==> config.mk <==
export PLATFORM = ihp-sg13g2
export DESIGN_NAME = dbus_initiator_flat
export DESIGN_NICKNAME = d
export VERILOG_FILES = /design/src/rtl/dbus_initiator_pkg.sv /design/src/rtl/dbus_initiator_if.sv /design/src/rtl/dbus_initiator.sv /design/src/flat_wrapper.sv
export SDC_FILE = /design/constraint.sdc
export NUM_CORES = 1
export LEC_CHECK = 0
export BUFFER_PORTS_ARGS = -buffer_cell sg13g2_buf_2
export CAP_MARGIN = 20
export CORE_AREA = 20 20 158 161
export CTS_CLUSTER_DIAMETER = 100
export DETAILED_ROUTE_END_ITERATION = 6
export DIE_AREA = 0 0 178 181
export PLACE_DENSITY_LB_ADDON = 0.1
export SYNTH_ARGS = -nofsm -noshare
export SYNTH_HDL_FRONTEND = slang
export SYNTH_SLANG_ARGS = --single-unit
==> constraint.sdc <==
create_clock -name wb_clk -period 2.3 [get_ports wb_clk]
set_input_delay 0.23 -clock wb_clk [delete_from_list [all_inputs] [get_ports wb_clk]]
set_output_delay 0.23 -clock wb_clk [all_outputs]
set_load 0.03 [all_outputs]
==> src/rtl/dbus_initiator_pkg.sv <==
// Shared definitions for the data-bus initiator: FSM encoding, bus width and
// the peripheral address map decoded on adr[31:24].
package dbus_initiator_pkg;

  localparam int DBUS_W = 32;

  localparam logic [7:0] TIMER_BASE = 8'hc0;

  typedef enum logic [1:0] {
    IDLE = 2'd0,
    BUS  = 2'd1,
    RESP = 2'd2
  } dbus_state_e;

  function automatic logic is_timer_adr(input logic [DBUS_W-1:0] adr);
    return adr[31:24] == TIMER_BASE;
  endfunction

endpackage

==> src/rtl/dbus_initiator_if.sv <==
// Command/response handshake and SoC data-bus signals of the initiator.
// master is the initiator side; slave is the command source plus responders.
interface dbus_initiator_if import dbus_initiator_pkg::*; ();

  logic              req_valid;
  logic              req_ready;
  logic              req_we;
  logic [DBUS_W-1:0] req_adr;
  logic [DBUS_W-1:0] req_dat;

  logic              rsp_valid;
  logic              rsp_ready;
  logic [DBUS_W-1:0] rsp_rdata;
  logic              rsp_err;
  logic              rsp_we;

  logic [DBUS_W-1:0] wb_dbus_adr;
  logic [DBUS_W-1:0] wb_dbus_dat;
  logic              wb_dbus_we;
  logic              wb_dbus_cyc;
  logic [DBUS_W-1:0] wb_dbus_rdt;
  logic              wb_dbus_ack;

  modport master (
    input  req_valid, req_we, req_adr, req_dat, rsp_ready, wb_dbus_rdt, wb_dbus_ack,
    output req_ready, rsp_valid, rsp_rdata, rsp_err, rsp_we,
           wb_dbus_adr, wb_dbus_dat, wb_dbus_we, wb_dbus_cyc
  );

  modport slave (
    output req_valid, req_we, req_adr, req_dat, rsp_ready, wb_dbus_rdt, wb_dbus_ack,
    input  req_ready, rsp_valid, rsp_rdata, rsp_err, rsp_we,
           wb_dbus_adr, wb_dbus_dat, wb_dbus_we, wb_dbus_cyc
  );

endinterface

==> src/rtl/dbus_initiator.sv <==
// Single-outstanding data-bus initiator: accepts one command, runs one cyc
// pulse with ack/timeout completion, then holds the response until taken.
module dbus_initiator import dbus_initiator_pkg::*; #(
  parameter int                TIMEOUT     = 255,
  parameter logic [DBUS_W-1:0] RD_ERR_DATA = 32'h0
) (
  input  logic                   wb_clk,
  input  logic                   wb_rst,
  dbus_initiator_if.master       bus,
  output logic                   busy
);

  localparam int                CNT_W    = $clog2(TIMEOUT + 1);
  localparam logic [CNT_W-1:0]  CNT_LAST = CNT_W'(TIMEOUT - 1);

  dbus_state_e       r_state;
  logic [CNT_W-1:0]  r_cnt;
  logic              r_req_ready;
  logic              r_cyc;
  logic              r_we;
  logic [DBUS_W-1:0] r_adr;
  logic [DBUS_W-1:0] r_dat;
  logic              r_rsp_valid;
  logic [DBUS_W-1:0] r_rsp_rdata;
  logic              r_rsp_err;
  logic              r_rsp_we;
  logic              r_busy;

  always_ff @(posedge wb_clk or posedge wb_rst) begin
    if (wb_rst) begin
      r_state     <= IDLE;
      r_cnt       <= '0;
      r_req_ready <= 1'b0;
      r_cyc       <= 1'b0;
      r_we        <= 1'b0;
      r_adr       <= '0;
      r_dat       <= '0;
      r_rsp_valid <= 1'b0;
      r_rsp_rdata <= '0;
      r_rsp_err   <= 1'b0;
      r_rsp_we    <= 1'b0;
      r_busy      <= 1'b0;
    end else begin
      unique case (r_state)
        IDLE: begin
          r_req_ready <= 1'b1;
          if (r_req_ready && bus.req_valid) begin
            r_req_ready <= 1'b0;
            r_busy      <= 1'b1;
            r_cyc       <= 1'b1;
            r_we        <= bus.req_we;
            r_adr       <= bus.req_adr;
            r_dat       <= bus.req_dat;
            r_cnt       <= '0;
            r_state     <= BUS;
          end
        end
        BUS: begin
          // ack takes priority, so an ack on the last allowed cycle still completes
          if (bus.wb_dbus_ack || r_cnt == CNT_LAST) begin
            r_cyc       <= 1'b0;
            r_we        <= 1'b0;
            r_adr       <= '0;
            r_dat       <= '0;
            r_rsp_valid <= 1'b1;
            r_rsp_we    <= r_we;
            r_state     <= RESP;
            if (bus.wb_dbus_ack) begin
              r_rsp_rdata <= r_we ? '0 : bus.wb_dbus_rdt;
              r_rsp_err   <= 1'b0;
            end else begin
              r_rsp_rdata <= RD_ERR_DATA;
              r_rsp_err   <= 1'b1;
            end
          end else if (r_cnt != '1) begin
            r_cnt <= r_cnt + 1'b1;
          end
        end
        RESP: begin
          if (bus.rsp_ready) begin
            r_rsp_valid <= 1'b0;
            r_busy      <= 1'b0;
            r_req_ready <= 1'b1;
            r_state     <= IDLE;
          end
        end
        default: r_state <= IDLE;
      endcase
    end
  end

  assign bus.req_ready   = r_req_ready;
  assign bus.rsp_valid   = r_rsp_valid;
  assign bus.rsp_rdata   = r_rsp_rdata;
  assign bus.rsp_err     = r_rsp_err;
  assign bus.rsp_we      = r_rsp_we;
  assign bus.wb_dbus_adr = r_adr;
  assign bus.wb_dbus_dat = r_dat;
  assign bus.wb_dbus_we  = r_we;
  assign bus.wb_dbus_cyc = r_cyc;
  assign busy            = r_busy;

endmodule

==> src/flat_wrapper.sv <==
// flat-port wrapper written by rule: the top's interface ports become plain ports
module dbus_initiator_flat import dbus_initiator_pkg::*;
#(
  parameter int                TIMEOUT     = 255,
  parameter logic [DBUS_W-1:0] RD_ERR_DATA = 32'h0
)
  (wb_clk, wb_rst, busy, bus_req_valid, bus_req_we, bus_req_adr, bus_req_dat, bus_rsp_ready, bus_wb_dbus_rdt, bus_wb_dbus_ack, bus_req_ready, bus_rsp_valid, bus_rsp_rdata, bus_rsp_err, bus_rsp_we, bus_wb_dbus_adr, bus_wb_dbus_dat, bus_wb_dbus_we, bus_wb_dbus_cyc);
  dbus_initiator_if bus_i ();
  input  logic wb_clk;
  input  logic wb_rst;
  output logic busy;
  input wire logic [$bits(bus_i.req_valid)-1:0] bus_req_valid;
  input wire logic [$bits(bus_i.req_we)-1:0] bus_req_we;
  input wire logic [$bits(bus_i.req_adr)-1:0] bus_req_adr;
  input wire logic [$bits(bus_i.req_dat)-1:0] bus_req_dat;
  input wire logic [$bits(bus_i.rsp_ready)-1:0] bus_rsp_ready;
  input wire logic [$bits(bus_i.wb_dbus_rdt)-1:0] bus_wb_dbus_rdt;
  input wire logic [$bits(bus_i.wb_dbus_ack)-1:0] bus_wb_dbus_ack;
  output wire logic [$bits(bus_i.req_ready)-1:0] bus_req_ready;
  output wire logic [$bits(bus_i.rsp_valid)-1:0] bus_rsp_valid;
  output wire logic [$bits(bus_i.rsp_rdata)-1:0] bus_rsp_rdata;
  output wire logic [$bits(bus_i.rsp_err)-1:0] bus_rsp_err;
  output wire logic [$bits(bus_i.rsp_we)-1:0] bus_rsp_we;
  output wire logic [$bits(bus_i.wb_dbus_adr)-1:0] bus_wb_dbus_adr;
  output wire logic [$bits(bus_i.wb_dbus_dat)-1:0] bus_wb_dbus_dat;
  output wire logic [$bits(bus_i.wb_dbus_we)-1:0] bus_wb_dbus_we;
  output wire logic [$bits(bus_i.wb_dbus_cyc)-1:0] bus_wb_dbus_cyc;
  assign bus_i.req_valid = bus_req_valid;
  assign bus_i.req_we = bus_req_we;
  assign bus_i.req_adr = bus_req_adr;
  assign bus_i.req_dat = bus_req_dat;
  assign bus_i.rsp_ready = bus_rsp_ready;
  assign bus_i.wb_dbus_rdt = bus_wb_dbus_rdt;
  assign bus_i.wb_dbus_ack = bus_wb_dbus_ack;
  assign bus_req_ready = bus_i.req_ready;
  assign bus_rsp_valid = bus_i.rsp_valid;
  assign bus_rsp_rdata = bus_i.rsp_rdata;
  assign bus_rsp_err = bus_i.rsp_err;
  assign bus_rsp_we = bus_i.rsp_we;
  assign bus_wb_dbus_adr = bus_i.wb_dbus_adr;
  assign bus_wb_dbus_dat = bus_i.wb_dbus_dat;
  assign bus_wb_dbus_we = bus_i.wb_dbus_we;
  assign bus_wb_dbus_cyc = bus_i.wb_dbus_cyc;
  dbus_initiator #(.TIMEOUT(TIMEOUT), .RD_ERR_DATA(RD_ERR_DATA)) u_core (.wb_clk(wb_clk), .wb_rst(wb_rst), .bus(bus_i), .busy(busy));
endmodule
==> ihp-sg13g2_excerpts/config.mk <==
# From ihp-sg13g2/config.mk (excerpt)
# The design's config.mk overrides what is set with ?=.
export DONT_USE_CELLS += \
sg13g2_lgcp_1 \
sg13g2_sighold \
sg13g2_slgcp_1 \
sg13g2_dfrbp_2
export IO_PLACER_V ?= Metal2
export IO_PLACER_H ?= Metal3
export MIN_ROUTING_LAYER    ?= Metal2
export MAX_ROUTING_LAYER    ?= Metal5
==> ihp-sg13g2_excerpts/tech.lef <==
# From ihp-sg13g2/lef/sg13g2_tech.lef (excerpt)
LAYER Metal1
  TYPE ROUTING ;
  DIRECTION HORIZONTAL ;
  PITCH 0.42 ;
  WIDTH 0.16 ;
END Metal1
LAYER Metal2
  TYPE ROUTING ;
  DIRECTION VERTICAL ;
  PITCH 0.48 ;
  WIDTH 0.20 ;
END Metal2
LAYER Metal3
  TYPE ROUTING ;
  DIRECTION HORIZONTAL ;
  PITCH 0.42 ;
  WIDTH 0.20 ;
END Metal3
LAYER Metal4
  TYPE ROUTING ;
  DIRECTION VERTICAL ;
  PITCH 0.48 ;
  WIDTH 0.20 ;
END Metal4
LAYER Metal5
  TYPE ROUTING ;
  DIRECTION HORIZONTAL ;
  PITCH 0.42 ;
  WIDTH 0.20 ;
END Metal5
# From ihp-sg13g2/lef/sg13g2_stdcell.lef (excerpt)
SITE CoreSite
  CLASS CORE ;
  SIZE 0.48 BY 3.78 ;
END CoreSite
==> ihp-sg13g2_excerpts/setRC.tcl <==
# From ihp-sg13g2/setRC.tcl (excerpt)
# kohm/um and pF/um, for estimates until the routed wires are extracted.
set_layer_rc -layer Metal2 -resistance 2.53519E-03 -capacitance 1.69121E-04
set_layer_rc -layer Metal3 -resistance 1.54329E-03 -capacitance 1.82832E-04
set_layer_rc -layer Metal4 -resistance 6.31424E-04 -capacitance 1.66454E-04
set_layer_rc -layer Metal5 -resistance 6.84051E-04 -capacitance 8.57431E-05
set_wire_rc -signal -resistance 2.07259E-03 -capacitance 1.73072E-04
set_wire_rc -clock -resistance 2.48603E-03 -capacitance 1.44812E-04
==> ihp-sg13g2_excerpts/cells.lib <==
/* An excerpt, not the whole library; the values are those that the flow read. Cells: for some kinds
   of gate, the type with the most total area after synthesis of run 1. Some cells of the worst
   setup path after layout of run 1 are included. Delay tables are given for some arcs of that path,
   cut to the rows and columns near its slews and loads. Of an arc's conditions, only those that set
   its delay on the path are kept. Everything else is left out. */
/* ihp-sg13g2/lib/sg13g2_stdcell_typ_1p20V_25C.lib */
library (sg13g2_stdcell_typ_1p20V_25C) {
  delay_model : table_lookup;
  capacitive_load_unit (1,pf);
  leakage_power_unit : "1pW";
  time_unit : "1ns";
  voltage_unit : "1V";
  nom_temperature : 25;
  nom_voltage : 1.2;
  operating_conditions (sg13g2_stdcell_typ_1p20V_25C) {
    process : 1;
    temperature : 25;
    voltage : 1.2;
  }
  lu_table_template (TIMING_DELAY_7x7ds1) {
    variable_1 : input_net_transition;
    variable_2 : total_output_net_capacitance;
  }
  cell (sg13g2_a22oi_1) {
    area : 10.8486;
    cell_leakage_power : 138.865;
    pin (Y) {
      direction : "output";
      function : "!((A1*A2)+(B1*B2))";
      timing () {
        related_pin : "B1";
        timing_sense : negative_unate;
        timing_type : combinational;
        when : "(A1 * !A2)";
        cell_fall (TIMING_DELAY_7x7ds1) {
          index_1 ("0.0186, 0.0966");
          index_2 ("0.001, 0.0234, 0.039");
          values ( \
            "0.0392895, 0.132523, 0.196442", \
            "0.0650739, 0.169775, 0.234439" \
          );
        }
      }
    }
    pin (A1) {
      direction : "input";
      capacitance : 0.00310361;
    }
    pin (A2) {
      direction : "input";
      capacitance : 0.00309569;
    }
    pin (B1) {
      direction : "input";
      capacitance : 0.00303787;
    }
    pin (B2) {
      direction : "input";
      capacitance : 0.00301539;
    }
  }
  cell (sg13g2_and2_1) {
    area : 9.072;
    cell_leakage_power : 137.61;
    pin (X) {
      direction : "output";
      function : "(A*B)";
    }
    pin (A) {
      direction : "input";
      capacitance : 0.00254256;
    }
    pin (B) {
      direction : "input";
      capacitance : 0.00253612;
    }
  }
  cell (sg13g2_buf_1) {
    area : 7.2576;
    pin (X) {
      direction : "output";
      function : "A";
      timing () {
        related_pin : "A";
        timing_sense : positive_unate;
        timing_type : combinational;
        cell_rise (TIMING_DELAY_7x7ds1) {
          index_1 ("0.0186, 0.0966");
          index_2 ("0.001, 0.0234");
          values ( \
            "0.0497009, 0.115315", \
            "0.0829743, 0.149228" \
          );
        }
      }
    }
    pin (A) {
      direction : "input";
      capacitance : 0.00226339;
    }
  }
  cell (sg13g2_dfrbpq_1) {
    area : 48.9888;
    cell_leakage_power : 510.516;
    pin (Q) {
      direction : "output";
      function : "IQ";
      timing () {
        related_pin : "CLK";
        timing_sense : non_unate;
        timing_type : rising_edge;
        cell_rise (TIMING_DELAY_7x7ds1) {
          index_1 ("0.0186, 0.0966");
          index_2 ("0.001, 0.0234, 0.039, 0.0648");
          values ( \
            "0.156312, 0.221556, 0.264872, 0.336742", \
            "0.193883, 0.259702, 0.303134, 0.374646" \
          );
        }
      }
    }
    pin (CLK) {
      direction : "input";
      capacitance : 0.00276968;
    }
    pin (D) {
      direction : "input";
      capacitance : 0.00141962;
    }
    pin (RESET_B) {
      direction : "input";
      capacitance : 0.00508666;
    }
    ff (IQ,IQN) {
      clear : "RESET_B'";
      clocked_on : "CLK";
      next_state : "D";
    }
  }
  cell (sg13g2_inv_1) {
    area : 5.4432;
    cell_leakage_power : 63.0032;
    pin (Y) {
      direction : "output";
      function : "!(A)";
      timing () {
        related_pin : "A";
        timing_sense : negative_unate;
        timing_type : combinational;
        cell_rise (TIMING_DELAY_7x7ds1) {
          index_1 ("0.0186, 0.0966");
          index_2 ("0.001, 0.0234, 0.039");
          values ( \
            "0.0205647, 0.0848969, 0.128137", \
            "0.0398334, 0.127379, 0.172342" \
          );
        }
      }
    }
    pin (A) {
      direction : "input";
      capacitance : 0.00286745;
    }
  }
  cell (sg13g2_nand2_1) {
    area : 7.2576;
    pin (Y) {
      direction : "output";
      function : "!(A*B)";
      timing () {
        related_pin : "B";
        timing_sense : negative_unate;
        timing_type : combinational;
        cell_fall (TIMING_DELAY_7x7ds1) {
          index_1 ("0.174, 0.3294, 0.6408");
          index_2 ("0.001, 0.0234, 0.039");
          values ( \
            "0.0739712, 0.196359, 0.264002", \
            "0.0923331, 0.247586, 0.323694", \
            "0.116725, 0.327295, 0.421046" \
          );
        }
      }
    }
    pin (A) {
      direction : "input";
      capacitance : 0.00288593;
    }
    pin (B) {
      direction : "input";
      capacitance : 0.00297812;
    }
  }
  cell (sg13g2_nor2b_2) {
    area : 12.7008;
    pin (Y) {
      direction : "output";
      function : "!(A+!B_N)";
      timing () {
        related_pin : "B_N";
        timing_sense : positive_unate;
        timing_type : combinational;
        cell_rise (TIMING_DELAY_7x7ds1) {
          index_1 ("0.0966, 0.174, 0.3294");
          index_2 ("0.001, 0.0468, 0.078");
          values ( \
            "0.116584, 0.252127, 0.34221", \
            "0.14183, 0.278166, 0.368214", \
            "0.178896, 0.316831, 0.406917" \
          );
        }
      }
    }
    pin (A) {
      direction : "input";
      capacitance : 0.00567165;
    }
    pin (B_N) {
      direction : "input";
      capacitance : 0.00268047;
    }
  }
  cell (sg13g2_o21ai_1) {
    area : 9.072;
    cell_leakage_power : 126.64;
    pin (Y) {
      direction : "output";
      function : "!((A1+A2)*B1)";
      timing () {
        related_pin : "A2";
        timing_sense : negative_unate;
        timing_type : combinational;
        cell_rise (TIMING_DELAY_7x7ds1) {
          index_1 ("0.0186, 0.0966");
          index_2 ("0.039, 0.0648");
          values ( \
            "0.323736, 0.501108", \
            "0.359716, 0.537206" \
          );
        }
      }
    }
    pin (A1) {
      direction : "input";
      capacitance : 0.00337155;
    }
    pin (A2) {
      direction : "input";
      capacitance : 0.0033406;
    }
    pin (B1) {
      direction : "input";
      capacitance : 0.00320963;
    }
  }
}
# Yosys cells after proc, flatten, opt, wreduce, memory -nomap -nowiden

Cells that the tools add are included.

Add/sub/neg operators: 1
Multiply operators: 0
Div/mod/pow operators: 0
Magnitude comparators: 0
Eq/ne operators: 9
Shifts and indexed selects: 0
Multiplexer cells: 28
Bitwise operators: 0
Reduce and logical (&&, ||, !) cells: 13

Operators with widths:

| cell                  | count |
|---|---|
| $mux W32              | 5 |
| $pmux W32 S2          | 2 |
| $mux W8               | 3 |
| $pmux W8 S2           | 1 |
| $reduce_and A3 Y1     | 4 |
| $pmux W1 S2           | 5 |
| $add A8 B1 Y8 const B | 1 |
| $eq A8 B8 Y1 const B  | 1 |
| $mux W1               | 8 |
| $ne A8 B8 Y1 const B  | 1 |
| $mux W2               | 3 |
| $ne A2 B1 Y1 const B  | 3 |
| $pmux W2 S3           | 1 |
| $reduce_bool A2 Y1    | 3 |
| $ne A2 B2 Y1 const B  | 2 |
| $reduce_and A2 Y1     | 2 |
| $reduce_and A4 Y1     | 1 |
| $eq A2 B1 Y1 const B  | 1 |
| $eq A2 B2 Y1 const B  | 1 |
| $logic_not A2 Y1      | 1 |
| $logic_and A1 B1 Y1   | 1 |
| $logic_or A1 B1 Y1    | 1 |

Register bits after elaboration: 113
Latch bits: 0
RAM bits: 0
ROM bits: 0
Input port bits: 102
Output and inout port bits: 103
Word-level logic and storage cells: 63
Memories kept: 0

# Longest topological paths before layout

Gate-level depths: netlist of run 1.

Depth after elaboration: 4
Depth in mapped cells: 7
Gate-level depth less buffers: 5

# Worst setup path after synthesis of run 1

No wires, ideal clock.

Path kind: register to register
Start: register u_core.r_state[0]
End: register u_core.r_cyc (netlist: u_core.bus.wb_dbus_cyc)
Library setup time: 0.117 ns
Data arrival time: 0.953 ns
Required time: 2.183 ns
Slack: 1.229 ns
Cell stages (with the launch flop): 7
Buffers on the path: 2
Period minus slack after synthesis: 1.071 ns
Cell sequence: dfrbpq_1 -> nor2b_2 -> nand2_1 -> o21ai_1 -> buf_8 -> buf_8 -> a21o_1

Longest elaborated chain between the ends: 3
Elaborated cells on any way between the ends: 7
Those cells by class: eq/ne (3); mux (1); reduce/logical (3)

RTL lines:

| element                                                                    | line                 | source |
|---|---|---|
| from (decl)                                                                | dbus_initiator.sv:16 | `dbus_state_e r_state;` |
| from (signal assigned)                                                     | dbus_initiator.sv:31 | `r_state <= IDLE;` |
| from (signal assigned)                                                     | dbus_initiator.sv:55 | `r_state <= BUS;` |
| from (signal assigned)                                                     | dbus_initiator.sv:67 | `r_state <= RESP;` |
| $eq A2 B1 Y1 / $logic_not A2 Y1 (equally long branches)                    | dbus_initiator.sv:44 | `unique case (r_state)` |
| $ne A2 B1 Y1 (no source line) / $reduce_bool A2 Y1 (equally long branches) | --                   |  |
| $reduce_and A3 Y1 (no source line)                                         | --                   |  |
| to (signal assigned)                                                       | dbus_initiator.sv:34 | `r_cyc <= 1'b0;` |
| to (signal assigned)                                                       | dbus_initiator.sv:50 | `r_cyc <= 1'b1;` |
| to (signal assigned)                                                       | dbus_initiator.sv:61 | `r_cyc <= 1'b0;` |
| to (decl)                                                                  | dbus_initiator.sv:19 | `logic r_cyc;` |

Parallel ways exist; a longest one is shown, timed or not.
A chain may end at the register's enable or synchronous reset.

# Worst setup path after layout of run 1

Start: register u_core.r_state[0]
End: register u_core.r_dat[4] (netlist: u_core.bus.wb_dbus_dat[4])

Longest elaborated chain between the ends: 3
Elaborated cells on any way between the ends: 7
Those cells by class: eq/ne (3); mux (1); reduce/logical (3)

RTL lines:

| element                                                                    | line                 | source |
|---|---|---|
| $eq A2 B1 Y1 / $logic_not A2 Y1 (equally long branches)                    | dbus_initiator.sv:44 |  |
| $ne A2 B1 Y1 (no source line) / $reduce_bool A2 Y1 (equally long branches) | --                   |  |
| $reduce_and A3 Y1 (no source line)                                         | --                   |  |
| to (signal assigned)                                                       | dbus_initiator.sv:53 | `r_dat <= bus.req_dat;` |
| to (decl)                                                                  | dbus_initiator.sv:22 | `logic [DBUS_W-1:0] r_dat;` |

Parallel ways exist; a longest one is shown, timed or not.

# The excerpt's cells in the synthesized netlist of run 1

Cells by type:

| cell                          | count | area (sq um) |
|---|---|---|
| dfrbpq_1                      | 113   | 5535.7 |
| a22oi_1                       | 66    | 716.0 |
| inv_1                         | 69    | 375.6 |
| and2_1                        | 34    | 308.4 |
| o21ai_1                       | 15    | 136.1 |
| buf_1                         | 9     | 65.3 |
| nand2_1                       | 7     | 50.8 |
| nor2b_2                       | 1     | 12.7 |
| types not in the excerpt (21) | 82    | 996.1 |
| total                         | 396   | 8196.8 |

# Worst setup path after layout of run 1, arc by arc

With extracted wires. A load is pins plus wire; the timer also models wire resistance, so a delay can differ from the table's value at that load.

Path kind: register to register
Launch clock arrival: 0.4142 ns

Arc by arc:

| cell     | timing arc | transitions  | input wire delay (ns) | input slew (ns) | fanout | load (pF) | cell delay (ns) |
|---|---|---|---|---|---|---|---|
| dfrbpq_1 | CLK -> Q   | rise -> rise | 0.0000                | 0.0343          | 7      | 0.0329    | 0.2554 |
| nor2b_2  | B_N -> Y   | rise -> rise | 0.0004                | 0.1388          | 8      | 0.0376    | 0.2385 |
| nand2_1  | B -> Y     | rise -> fall | 0.0007                | 0.1741          | 1      | 0.0038    | 0.0890 |
| o21ai_1  | A2 -> Y    | fall -> rise | 0.0000                | 0.0511          | 8      | 0.0617    | 0.4936 |
| buf_2    | A -> X     | rise -> rise | 0.0021                | 0.6208          | 7      | 0.0312    | 0.2545 |
| buf_1    | A -> X     | rise -> rise | 0.0005                | 0.0880          | 3      | 0.0127    | 0.1139 |
| a22oi_1  | B1 -> Y    | rise -> fall | 0.0001                | 0.0612          | 1      | 0.0071    | 0.0806 |
| inv_1    | A -> Y     | fall -> rise | 0.0001                | 0.0750          | 1      | 0.0020    | 0.0382 |

Data arrival time: 1.9817 ns
Required time: 2.5981 ns
Slack: 0.6164 ns

==> results of run 1 <==
-- logic make-up (layout without fill, tap and decap cells) --
group,after synthesis,count (layout),share of synthesized area
muxes,1,1,0.002214
buffers and inverters,92,466,0.07814
DFF,113,113,0.6754
xor gates and xnor gates,1,1,0.001771
and+or+nand+nor,68,68,0.07902
AOI/OAI and AO/OA,121,121,0.1635
-- flip-flops by register name, indices dropped and copies added, names as in the netlist, 2 cells and up --
register / count
u_core.r_cnt: 8
u_core.r_state: 2
u_core.bus.wb_dbus_adr: 32
u_core.bus.rsp_rdata: 32
u_core.bus.wb_dbus_dat: 32
-- cells in the mapped netlist (2+ instances only) --
master and n:
nand4_1 2, nor2_1 5, a21oi_1 6, buf_2 9, dfrbpq_1 113, buf_8 5
a21o_1 33, nor3_2 2, nand3_1 4, inv_1 69, nand2_1 7, a22oi_1 66
nand2b_1 3, nand3b_1 2, and2_1 34, buf_1 9, o21ai_1 15
-- power breakdown --
group	total, mW	switching [mW]	internal (mW)
registers	4.24	0.329	3.91
logic	2.72	1.70	1.03
clock network	1.65	0.603	1.05
total	8.62	2.63	5.99
-- worst max-delay path: stages, from the launching register on --
cell and delay [ns]:
dfrbpq_1 0.26, nor2b_2 0.24, nand2_1 0.09, o21ai_1 0.49, buf_2 0.25, buf_1 0.11
a22oi_1 0.08, inv_1 0.04
-- layout make-up --
class / count / area (µm²) / area share
flip-flops and latches: 113 / 5536 / 0.4488
repair buffers: 333 / 3460 / 0.2805
multi-input cells: 191 / 2023 / 0.1640
clock buffers: 49 / 856.4 / 0.06943
inverters: 69 / 377.4 / 0.03060
clock inverters: 15 / 81.65 / 0.006620
-- routing by layer --
layer / up-vias / GRT usage / part of all wire
Metal1: 2178 / - / -
Metal3: 67 / 0.1237 / 0.40
Metal5: - / 0 / 0.00024
Metal4: 2 / 0 / 0.023
Metal2: 1880 / 0.2324 / 0.57
-- final timing paths --
path	endpoint	slack [ns]	cells after the start
setup / recovery	u_core.bus.wb_dbus_dat[4]	0.62	7
hold / removal	u_core.bus.wb_dbus_adr[31]	0.01	3
setup reg to reg	u_core.bus.wb_dbus_dat[4]	0.62	7
hold reg to reg	u_core.bus.rsp_err	0.29	2
max in group asynchronous	u_core.bus.wb_dbus_dat[8]	1.57	5
min in group asynchronous	u_core.bus.wb_dbus_adr[25]	0.08	2
-- timing repair --
| item | CTS | global route |
|---|---|---|
| setup endpoints to repair | 0 | 0 |
| hold buffers | 59 | 12 |
| endpoints found under the hold margin | 59 | 12 |
-- through the flow --
stage / instances / hold WS (ns)
after floorplan: 396 / 0.2844
after global placement: 635 / 0.2862
after detailed placement: 635 / 0.2880
after CTS: 758 / 0.0001742
after global routing: 770 / 0.002832
final: 770 / 0.01477
==> qor.txt, run 1 <==
Outcome -> finished with violations
Failing checks -> max-fanout violations
WP data arrival -> 1.98 ns
Synthesized area -> 0.008199 mm²
Area grow syn2layout -> 50.43%
Share of the synthesized area in the top cell type -> 0.6754
GR Overflow Total -> 0
Detailed-router iteration count before antenna repair -> 5
WL Metal4 -> 478 µm
Place WS -> 0.6123 ns
Final Power -> 8.620 mW
Die area -> 0.03222 mm²
CTS resizes -> 0
Post-DR vias/cell -> 5.360
Deepest clock path buffer count -> 3
Yosys warnings -> 1
Commonest non-fill, non-tap cell in the layout -> buf_2
GRT Overall Usage -> 0.08619
Final Slew Violations -> 0
Post-CTS setup buffer count -> 0
Antenna violations before repair -> 0
Syn_nets -> 498
Avg Inst Size Synth -> 20.71 µm²
Final Skew -> 0.006396 ns
Vias in the first global route -> 4352
Max-fanout violation count -> 1
Num CTS Buffers -> 49
Leak pwr -> 503.3 nW
Slew Limit Headroom -> 0.7524
Critical path capture point type -> flip-flop
Fin util -> 0.6580
DRC -> 0
Ratio of cells with drive above 1 in the final layout -> 0.3481
Crit-path max FO -> 8
Period utilisation layout -> 0.7320
PnR worst setup slack -> 0.6164 ns
Seq/Total Area, Yosys -> 0.6754
Flop and latch count out of synthesis -> 113
CTS tree -> done
Measured slew at the worst slew-check pin -> 0.6208 ns
CP Launch Point -> u_core.r_state[0]
Hpwl dp -> 15620 µm
Pin count of the biggest net entering global routing -> 17
Hold Path Class -> in -> reg
Via Count -> 4127
DR WL/cell -> 27.50 µm
Yosys top cell by area -> dfrbpq_1
Num ports -> 205
CTS root buffer -> buf_4
Cell Area, Placed -> 0.01024 mm²
Unique masters post-synth -> 29
Peak Freq -> 594.0 MHz
Initial Utilization -> 0.4374
CTS Sinks -> 113
WL Metal2 -> 12150 µm
Worst-Skew Late Latency -> 0.42 ns
Most frequent cells in the layout -> 211 x buf_2, 113 x dfrbpq_1, 83 x inv_1
Hold Startpoint -> bus_req_adr[31]
Final nets -> 859
Final Wtd Congestion -> 0.5789
Ant diodes -> 0
Antenna-violating nets left -> 0
Critical path required time -> 2.60 ns
Synth Instances -> 396
Final Hold Fails -> 0
First-pass GRT wire length -> 31100 µm
Metal3 Wirelength -> 8540 µm
Die X -> 178 µm
Fin area -> 0.01233 mm²
RSZ-0062 raised after global routing -> no
Row cnt -> 36
PD cells -> 698.9 mW/mm²
Final critical-path required period -> 1.684 ns
TNS Setup -> 0 ns
CP Launch Type -> flip-flop
First DRT Iteration DRCs -> 185
Top cells by area, synth -> dfrbpq_1 68%, a22oi_1 8.7%, a21o_1 5.1%, inv_1 4.6%, and2_1 3.8%
Max VDD drop -> 20.05 mV
Die height -> 181 µm
Critical path class -> reg -> reg
CTS H-tree lvls -> 5
Max-cap viol count -> 0
Final wirelength -> 21170 µm
Core Area -> 0.01875 mm²
Top_reg_cell synth -> dfrbpq_1
Setup violators final -> 0
IO Port Bufs -> 204
Fill count -> 889
RR Startpoint -> u_core.r_state[0]
Clk slew on worst S/H paths -> 0.03 ns
N_taps -> 0
(Power assumes the default switching activity.)
==> run 2: changes to the inputs <==
--- a/config.mk
+++ b/config.mk
@@ -7,10 +7,10 @@
 export LEC_CHECK = 0
 export BUFFER_PORTS_ARGS = -buffer_cell sg13g2_buf_2
 export CAP_MARGIN = 20
-export CORE_AREA = 20 20 158 161
+export CORE_AREA = 20 20 151 154
 export CTS_CLUSTER_DIAMETER = 100
 export DETAILED_ROUTE_END_ITERATION = 6
-export DIE_AREA = 0 0 178 181
+export DIE_AREA = 0 0 171 174
 export PLACE_DENSITY_LB_ADDON = 0.1
 export SYNTH_ARGS = -nofsm -noshare
 export SYNTH_HDL_FRONTEND = slang
==> constraint.sdc (replaced) <==
create_clock -name wb_clk -period 1.6 [get_ports wb_clk]
set_input_delay 0.16 -clock wb_clk [delete_from_list [all_inputs] [get_ports wb_clk]]
set_output_delay 0.16 -clock wb_clk [all_outputs]
set_load 0.03 [all_outputs]
==> qor.txt, run 2 (synthesis gave the netlist of run 1 again) <==
Sequence of cells on the critical path -> nor2b_2 > nand2_1 > o21ai_1 > buf_2 > buf_2 > buf_1 > a22oi_1 > inv_1 (was nor2b_2 > nand2_1 > o21ai_1 > buf_2 > buf_1 > a22oi_1 > inv_1)
Critical path class -> reg -> reg (unchanged)
Max-cap viol count -> 0 (unchanged)
CTS root buffer -> buf_4 (unchanged)
Slew Limit Headroom -> 0.8881 (was 0.7524)
DRC -> 0 (unchanged)
Row cnt -> 34 (was 36)
WP data arrival -> 1.70 ns (was 1.98 ns)
CTS resizes -> 0 (unchanged)
First-pass GRT wire length -> 32240 µm (was 31100 µm)
Commonest non-fill, non-tap cell in the layout -> buf_2 (unchanged)
Fin util -> 0.7607 (was 0.6580)
Worst R2R End -> u_core.bus.wb_dbus_adr[24] (was u_core.bus.wb_dbus_dat[4])
Most frequent cells in the layout -> 212 x buf_2, 113 x dfrbpq_1, 100 x dlygate4sd3_1 (was 211 x buf_2, 113 x dfrbpq_1, 83 x inv_1)
Top cell by count, worst path -> buf_2
GR Overflow Total -> 0 (unchanged)
Cell Area, Placed -> 0.01018 mm² (was 0.01024 mm²)
Reg2Reg Setup Slack -> 0.19 ns (was 0.62 ns)
Final critical-path required period -> 1.407 ns (was 1.684 ns)
N_taps -> 0 (unchanged)
CP max stage delay -> 0.25 ns (was 0.49 ns)
Deepest clock path buffer count -> 3 (unchanged)
GRT Overall Usage -> 0.09646 (was 0.08619)
Die height -> 174 µm (was 181 µm)
Hpwl dp -> 15140 µm (was 15620 µm)
First DRT Iteration DRCs -> 226 (was 185)
Final Hold Fails -> 0 (unchanged)
CP max stage cell -> dfrbpq_1 (was o21ai_1)
CTS tree -> done (unchanged)
CP Launch Type -> flip-flop (unchanged)
RSZ-0062 raised after global routing -> no (unchanged)
Fin area -> 0.01276 mm² (was 0.01233 mm²)
Antenna violations before repair -> 0 (unchanged)
Setup violators final -> 0 (unchanged)
Hold Path Class -> in -> reg (unchanged)
Die X -> 171 µm (was 178 µm)
Crit-path max FO -> 8 (unchanged)
Die area -> 0.02975 mm² (was 0.03222 mm²)
CP bufs+invs -> 4 (was 3)
Worst-Skew Late Latency -> 0.42 ns (about the same)
Hold Startpoint -> bus_req_valid (was bus_req_adr[31])
Place WS -> 0.1181 ns (was 0.6123 ns)
Worst Hold End -> u_core.r_state[0] (was u_core.bus.wb_dbus_adr[31])
Critical path required time -> 1.90 ns (was 2.60 ns)
Peak Freq -> 710.7 MHz (was 594.0 MHz)
Final Skew -> 0.009850 ns (was 0.006396 ns)
Vias in the first global route -> 4555 (was 4352)
Top Family by Delay on Critical Path -> buffers and inverters (was compound AO/OA/AOI/OAI gates)
DR WL/cell -> 27.11 µm (was 27.50 µm)
RR Startpoint -> u_core.r_state[0] (unchanged)
Post-DR vias/cell -> 5.469 (was 5.360)
Final Slew Violations -> 0 (unchanged)
Num CTS Buffers -> 49 (unchanged)
Leak pwr -> 370.4 nW (was 503.3 nW)
Critical path capture point type -> flip-flop (unchanged)
TNS Setup -> 0 ns (unchanged)
CTS Sinks -> 113 (unchanged)
Ant diodes -> 0 (unchanged)
PnR worst setup slack -> 0.1929 ns (was 0.6164 ns)
Outcome -> finished with violations (unchanged)
Final Wtd Congestion -> 0.5671 (was 0.5789)
Fill count -> 677 (was 889)
Max-fanout violation count -> 1 (unchanged)
Antenna-violating nets left -> 0 (unchanged)
CP Launch Point -> u_core.r_state[0] (unchanged)
Hold Path Depth -> 4 (was 3)
Max VDD drop -> 17.43 mV (was 20.05 mV)
Final nets -> 884 (was 859)
Core Area -> 0.01678 mm² (was 0.01875 mm²)
Num ports -> 205 (unchanged)
Area grow syn2layout -> 55.68% (was 50.43%)
IO Port Bufs -> 204 (unchanged)
Detailed-router iteration count before antenna repair -> 4 (was 5)
Ratio of cells with drive above 1 in the final layout -> 0.3371 (was 0.3481)
PD cells -> 974.0 mW/mm² (was 698.9 mW/mm²)
Failing checks -> max-fanout violations (unchanged)
Via Count -> 4348 (was 4127)
Final wirelength -> 21550 µm (was 21170 µm)
R2R depth -> 8 (was 7)
Initial Utilization -> 0.4886 (was 0.4374)
Worst hold slack -> 0.06209 ns (was 0.01477 ns)
CTS H-tree lvls -> 5 (unchanged)
Pin count of the biggest net entering global routing -> 17 (unchanged)
Period utilisation layout -> 0.8794 (was 0.7320)
Measured slew at the worst slew-check pin -> 0.2806 ns (was 0.6208 ns)
Clk slew on worst S/H paths -> 0.04 ns (was 0.03 ns)
[run 2: cell type report]
type / instances / area (µm²) / area share
Clock buffer: 49 / 856.4 / 0.06709
Multi-Input combinational cell: 191 / 2023 / 0.1585
Timing Repair Buffer: 358 / 3890 / 0.3048
Clock inverter: 15 / 81.65 / 0.006397
Inverter: 69 / 377.4 / 0.02957
Sequential cell: 113 / 5536 / 0.4337
[run 2: report_power, final]
group          total, mW  internal [mW]  switching (mW)
registers           6.10           5.63           0.477
clock network       2.38           1.51           0.872
logic               3.95           1.48            2.47
total               12.4           8.61            3.82
[run 2: worst max path at each step]
stage / end / depth (start not counted)
global placement: u_core.bus.wb_dbus_dat[14] / 7
global route: u_core.bus.wb_dbus_adr[24] / 8
finish: u_core.bus.wb_dbus_adr[24] / 8
detailed placement: u_core.bus.wb_dbus_adr[25] / 7
floorplan: u_core.bus.req_ready / 1
CTS: u_core.bus.wb_dbus_adr[24] / 7
[run 2: what timing repair did]
action / in CTS / in global routing
endpoints found under the setup margin: 0 / 14
hold buffers: 99 / 1
setup buffers: 0 / 2
hold endpoints to repair: 100 / 1
[run 2: tightest hold or removal path, stage by stage]
cell and delay, ns:
buf_2 0.07, nand2_1 0.05, a21oi_1 0.10, and2_1 0.08
[run 2: through the flow]
| step | total power, mW | instances |
|---|---|---|
| global route | 12.99 | 795 |
| floorplan | 8.462 | 396 |
| detailed placement | 9.879 | 629 |
| finish | 12.43 | 795 |
| global placement | 9.797 | 629 |
| CTS | 12.41 | 792 |
[run 2: per-layer routing]
metal   vias up  GRT usage  wire [µm]
Metal4        2   0.002998        556
Metal2     2024     0.2601      12370
Metal1     2217          -          -
Metal3      105     0.1362       8619
Metal5        -          0          6
==> run 3: changes to the inputs <==
--- a/config.mk
+++ b/config.mk
@@ -7,10 +7,10 @@
 export LEC_CHECK = 0
 export BUFFER_PORTS_ARGS = -buffer_cell sg13g2_buf_2
 export CAP_MARGIN = 20
-export CORE_AREA = 20 20 151 154
+export CORE_AREA = 20 20 158 161
 export CTS_CLUSTER_DIAMETER = 100
 export DETAILED_ROUTE_END_ITERATION = 6
-export DIE_AREA = 0 0 171 174
+export DIE_AREA = 0 0 178 181
 export PLACE_DENSITY_LB_ADDON = 0.1
 export SYNTH_ARGS = -nofsm -noshare
 export SYNTH_HDL_FRONTEND = slang
==> constraint.sdc (replaced) <==
create_clock -name wb_clk -period 1.22 [get_ports wb_clk]
set_input_delay 0.122 -clock wb_clk [delete_from_list [all_inputs] [get_ports wb_clk]]
set_output_delay 0.122 -clock wb_clk [all_outputs]
set_load 0.03 [all_outputs]
==> qor.txt, run 3 (synthesis gave the netlist of run 1 again) <==
Antenna violations before repair -> 0 (unchanged)
Post-DR vias/cell -> 5.248 (was 5.469)
Detailed-router iteration count before antenna repair -> 4 (unchanged)
Final critical-path required period -> 1.174 ns (was 1.407 ns)
Slew Limit Headroom -> 0.9043 (was 0.8881)
Hpwl dp -> 16190 µm (was 15140 µm)
Critical path required time -> 1.53 ns (was 1.90 ns)
Final Skew -> 0.009508 ns (was 0.009850 ns)
Initial Utilization -> 0.4374 (was 0.4886)
Die height -> 181 µm (was 174 µm)
DRC -> 0 (unchanged)
Vias in the first global route -> 4620 (was 4555)
Ant diodes -> 0 (unchanged)
Max VDD drop -> 10.78 mV (was 17.43 mV)
Hold Path Class -> in -> reg (unchanged)
Setup violators final -> 0 (unchanged)
Crit-path max FO -> 7 (was 8)
GR Overflow Total -> 0 (unchanged)
CTS Sinks -> 113 (unchanged)
Leak pwr -> 475.7 nW (was 370.4 nW)
Worst R2R End -> u_core.bus.wb_dbus_adr[1] (was u_core.bus.wb_dbus_adr[24])
CP Launch Type -> flip-flop (unchanged)
Placed Cells -> 651 (was 629)
DR WL/cell -> 26.83 µm (was 27.11 µm)
Final Wtd Congestion -> 0.5947 (was 0.5671)
Die X -> 178 µm (was 171 µm)
Ratio of cells with drive above 1 in the final layout -> 0.3598 (was 0.3371)
RR Startpoint -> u_core.r_cnt[7] (was u_core.r_state[0])
Deepest clock path buffer count -> 3 (unchanged)
Worst-Skew Late Latency -> 0.43 ns (was 0.42 ns)
Outcome -> finished with violations (unchanged)
Reg2Reg Setup Slack -> 0.05 ns (was 0.19 ns)
Most frequent cells in the layout -> 221 x buf_2, 111 x dfrbpq_1, 101 x dlygate4sd3_1 (was 212 x buf_2, 113 x dfrbpq_1, 100 x dlygate4sd3_1)
Period utilisation layout -> 0.9622 (was 0.8794)
Antenna-violating nets left -> 0 (unchanged)
Num CTS Buffers -> 49 (unchanged)
Commonest non-fill, non-tap cell in the layout -> buf_2 (unchanged)
First-pass GRT wire length -> 32830 µm (was 32240 µm)
Final nets -> 909 (was 884)
Worst Hold End -> u_core.bus.rsp_err (was u_core.r_state[0])
Hold Startpoint -> bus_wb_dbus_ack (was bus_req_valid)
Final Power -> 16.66 mW (was 12.43 mW)
Hold Path Depth -> 3 (was 4)
PnR worst setup slack -> 0.04610 ns (was 0.1929 ns)
Row cnt -> 36 (was 34)
Final Hold Fails -> 0 (unchanged)
Via Count -> 4303 (was 4348)
GRT Overall Usage -> 0.09053 (was 0.09646)
Area grow syn2layout -> 60.37% (was 55.68%)
Worst hold slack -> 0.2436 ns (was 0.06209 ns)
Final Slew Violations -> 0 (unchanged)
Max-cap viol count -> 0 (unchanged)
Die area -> 0.03222 mm² (was 0.02975 mm²)
CTS tree -> done (unchanged)
Measured slew at the worst slew-check pin -> 0.2400 ns (was 0.2806 ns)
CTS H-tree lvls -> 5 (unchanged)
Core Area -> 0.01875 mm² (was 0.01678 mm²)
Pin count of the biggest net entering global routing -> 17 (unchanged)
Max-fanout violation count -> 1 (unchanged)
IO Port Bufs -> 204 (unchanged)
Place WS -> 0.03367 ns (was 0.1181 ns)
Clk slew on worst S/H paths -> 0.04 ns (about the same)
R2R depth -> 8 (unchanged)
TNS Setup -> 0 ns (unchanged)
N_taps -> 0 (unchanged)
RSZ-0062 raised after global routing -> no (unchanged)
Num ports -> 205 (unchanged)
Critical path class -> reg -> reg (unchanged)
Peak Freq -> 851.9 MHz (was 710.7 MHz)
PD cells -> 1267 mW/mm² (was 974.0 mW/mm²)
Final wirelength -> 22000 µm (was 21550 µm)
First DRT Iteration DRCs -> 251 (was 226)
Critical path capture point type -> flip-flop (unchanged)
Fill count -> 829 (was 677)
WP data arrival -> 1.48 ns (was 1.70 ns)
Fin cells -> 820 (was 795)
CTS root buffer -> buf_4 (unchanged)
Failing checks -> max-fanout violations (unchanged)
run 3: what timing repair did:
item,in CTS,in global routing
setup buffers,0,4
hold buffers,101,0
endpoints found under the setup margin,0,78
hold endpoints to repair,106,0
resized for setup,0,15
run 3: layer usage:
layer   up-vias  wire (µm)  track usage
Metal4        0        312            0
Metal2     1987      12750       0.2415
Metal1     2268          -            -
Metal5        -          0            0
Metal3       48       8941       0.1320
run 3: area by class of cell:
| cell class | instances | area [µm²] | share of cell area |
|---|---|---|---|
| sequential | 113 | 5539 | 0.4213 |
| clock buffer | 49 | 856.4 | 0.06513 |
| inverter | 69 | 381.0 | 0.02898 |
| timing repair buffer | 383 | 4260 | 0.3240 |
| multi-input combinational | 191 | 2030 | 0.1544 |
| clock inverter | 15 | 81.65 | 0.006209 |
run 3: worst max-delay path by stage:
stage / startpoint / to / slack, ns / cells past startpoint
5_1_grt: u_core.r_cnt[7] / u_core.bus.wb_dbus_dat[27] / 0.004 / 8
4_1_cts: u_core.r_cnt[5] / u_core.bus.wb_dbus_dat[28] / 0.02 / 8
3_3_place_gp: u_core.r_state[1] / u_core.bus.rsp_rdata[5] / 0.07 / 5
2_1_floorplan: u_core.r_state[0] / u_core.bus.wb_dbus_cyc / 0.15 / 6
3_5_place_dp: u_core.r_cnt[5] / u_core.bus.wb_dbus_dat[28] / 0.03 / 8
6_report: u_core.r_cnt[7] / u_core.bus.wb_dbus_adr[1] / 0.05 / 8
run 3: stage by stage:
stage,util,instance area (µm²)
floorplan,-,8205
finish,0.7014,13150
global route,0.7014,13150
CTS,0.6954,13040
detailed placement,0.5574,10450
global placement,0.5574,10450
run 3: critical path, stage by stage (launching register included):
cell and delay (ns):
dfrbpq_2 0.19, nand4_1 0.18, nor3_2 0.14, o21ai_1 0.10, buf_4 0.12, buf_4 0.10, buf_4 0.09, a22oi_1 0.09
inv_1 0.05
run 3: report_power, final:
part / internal (mW) / total, mW / switching, mW
Combinational: 2.24 / 5.56 / 3.32
Sequential: 7.38 / 7.97 / 0.585
Clock: 1.98 / 3.13 / 1.15
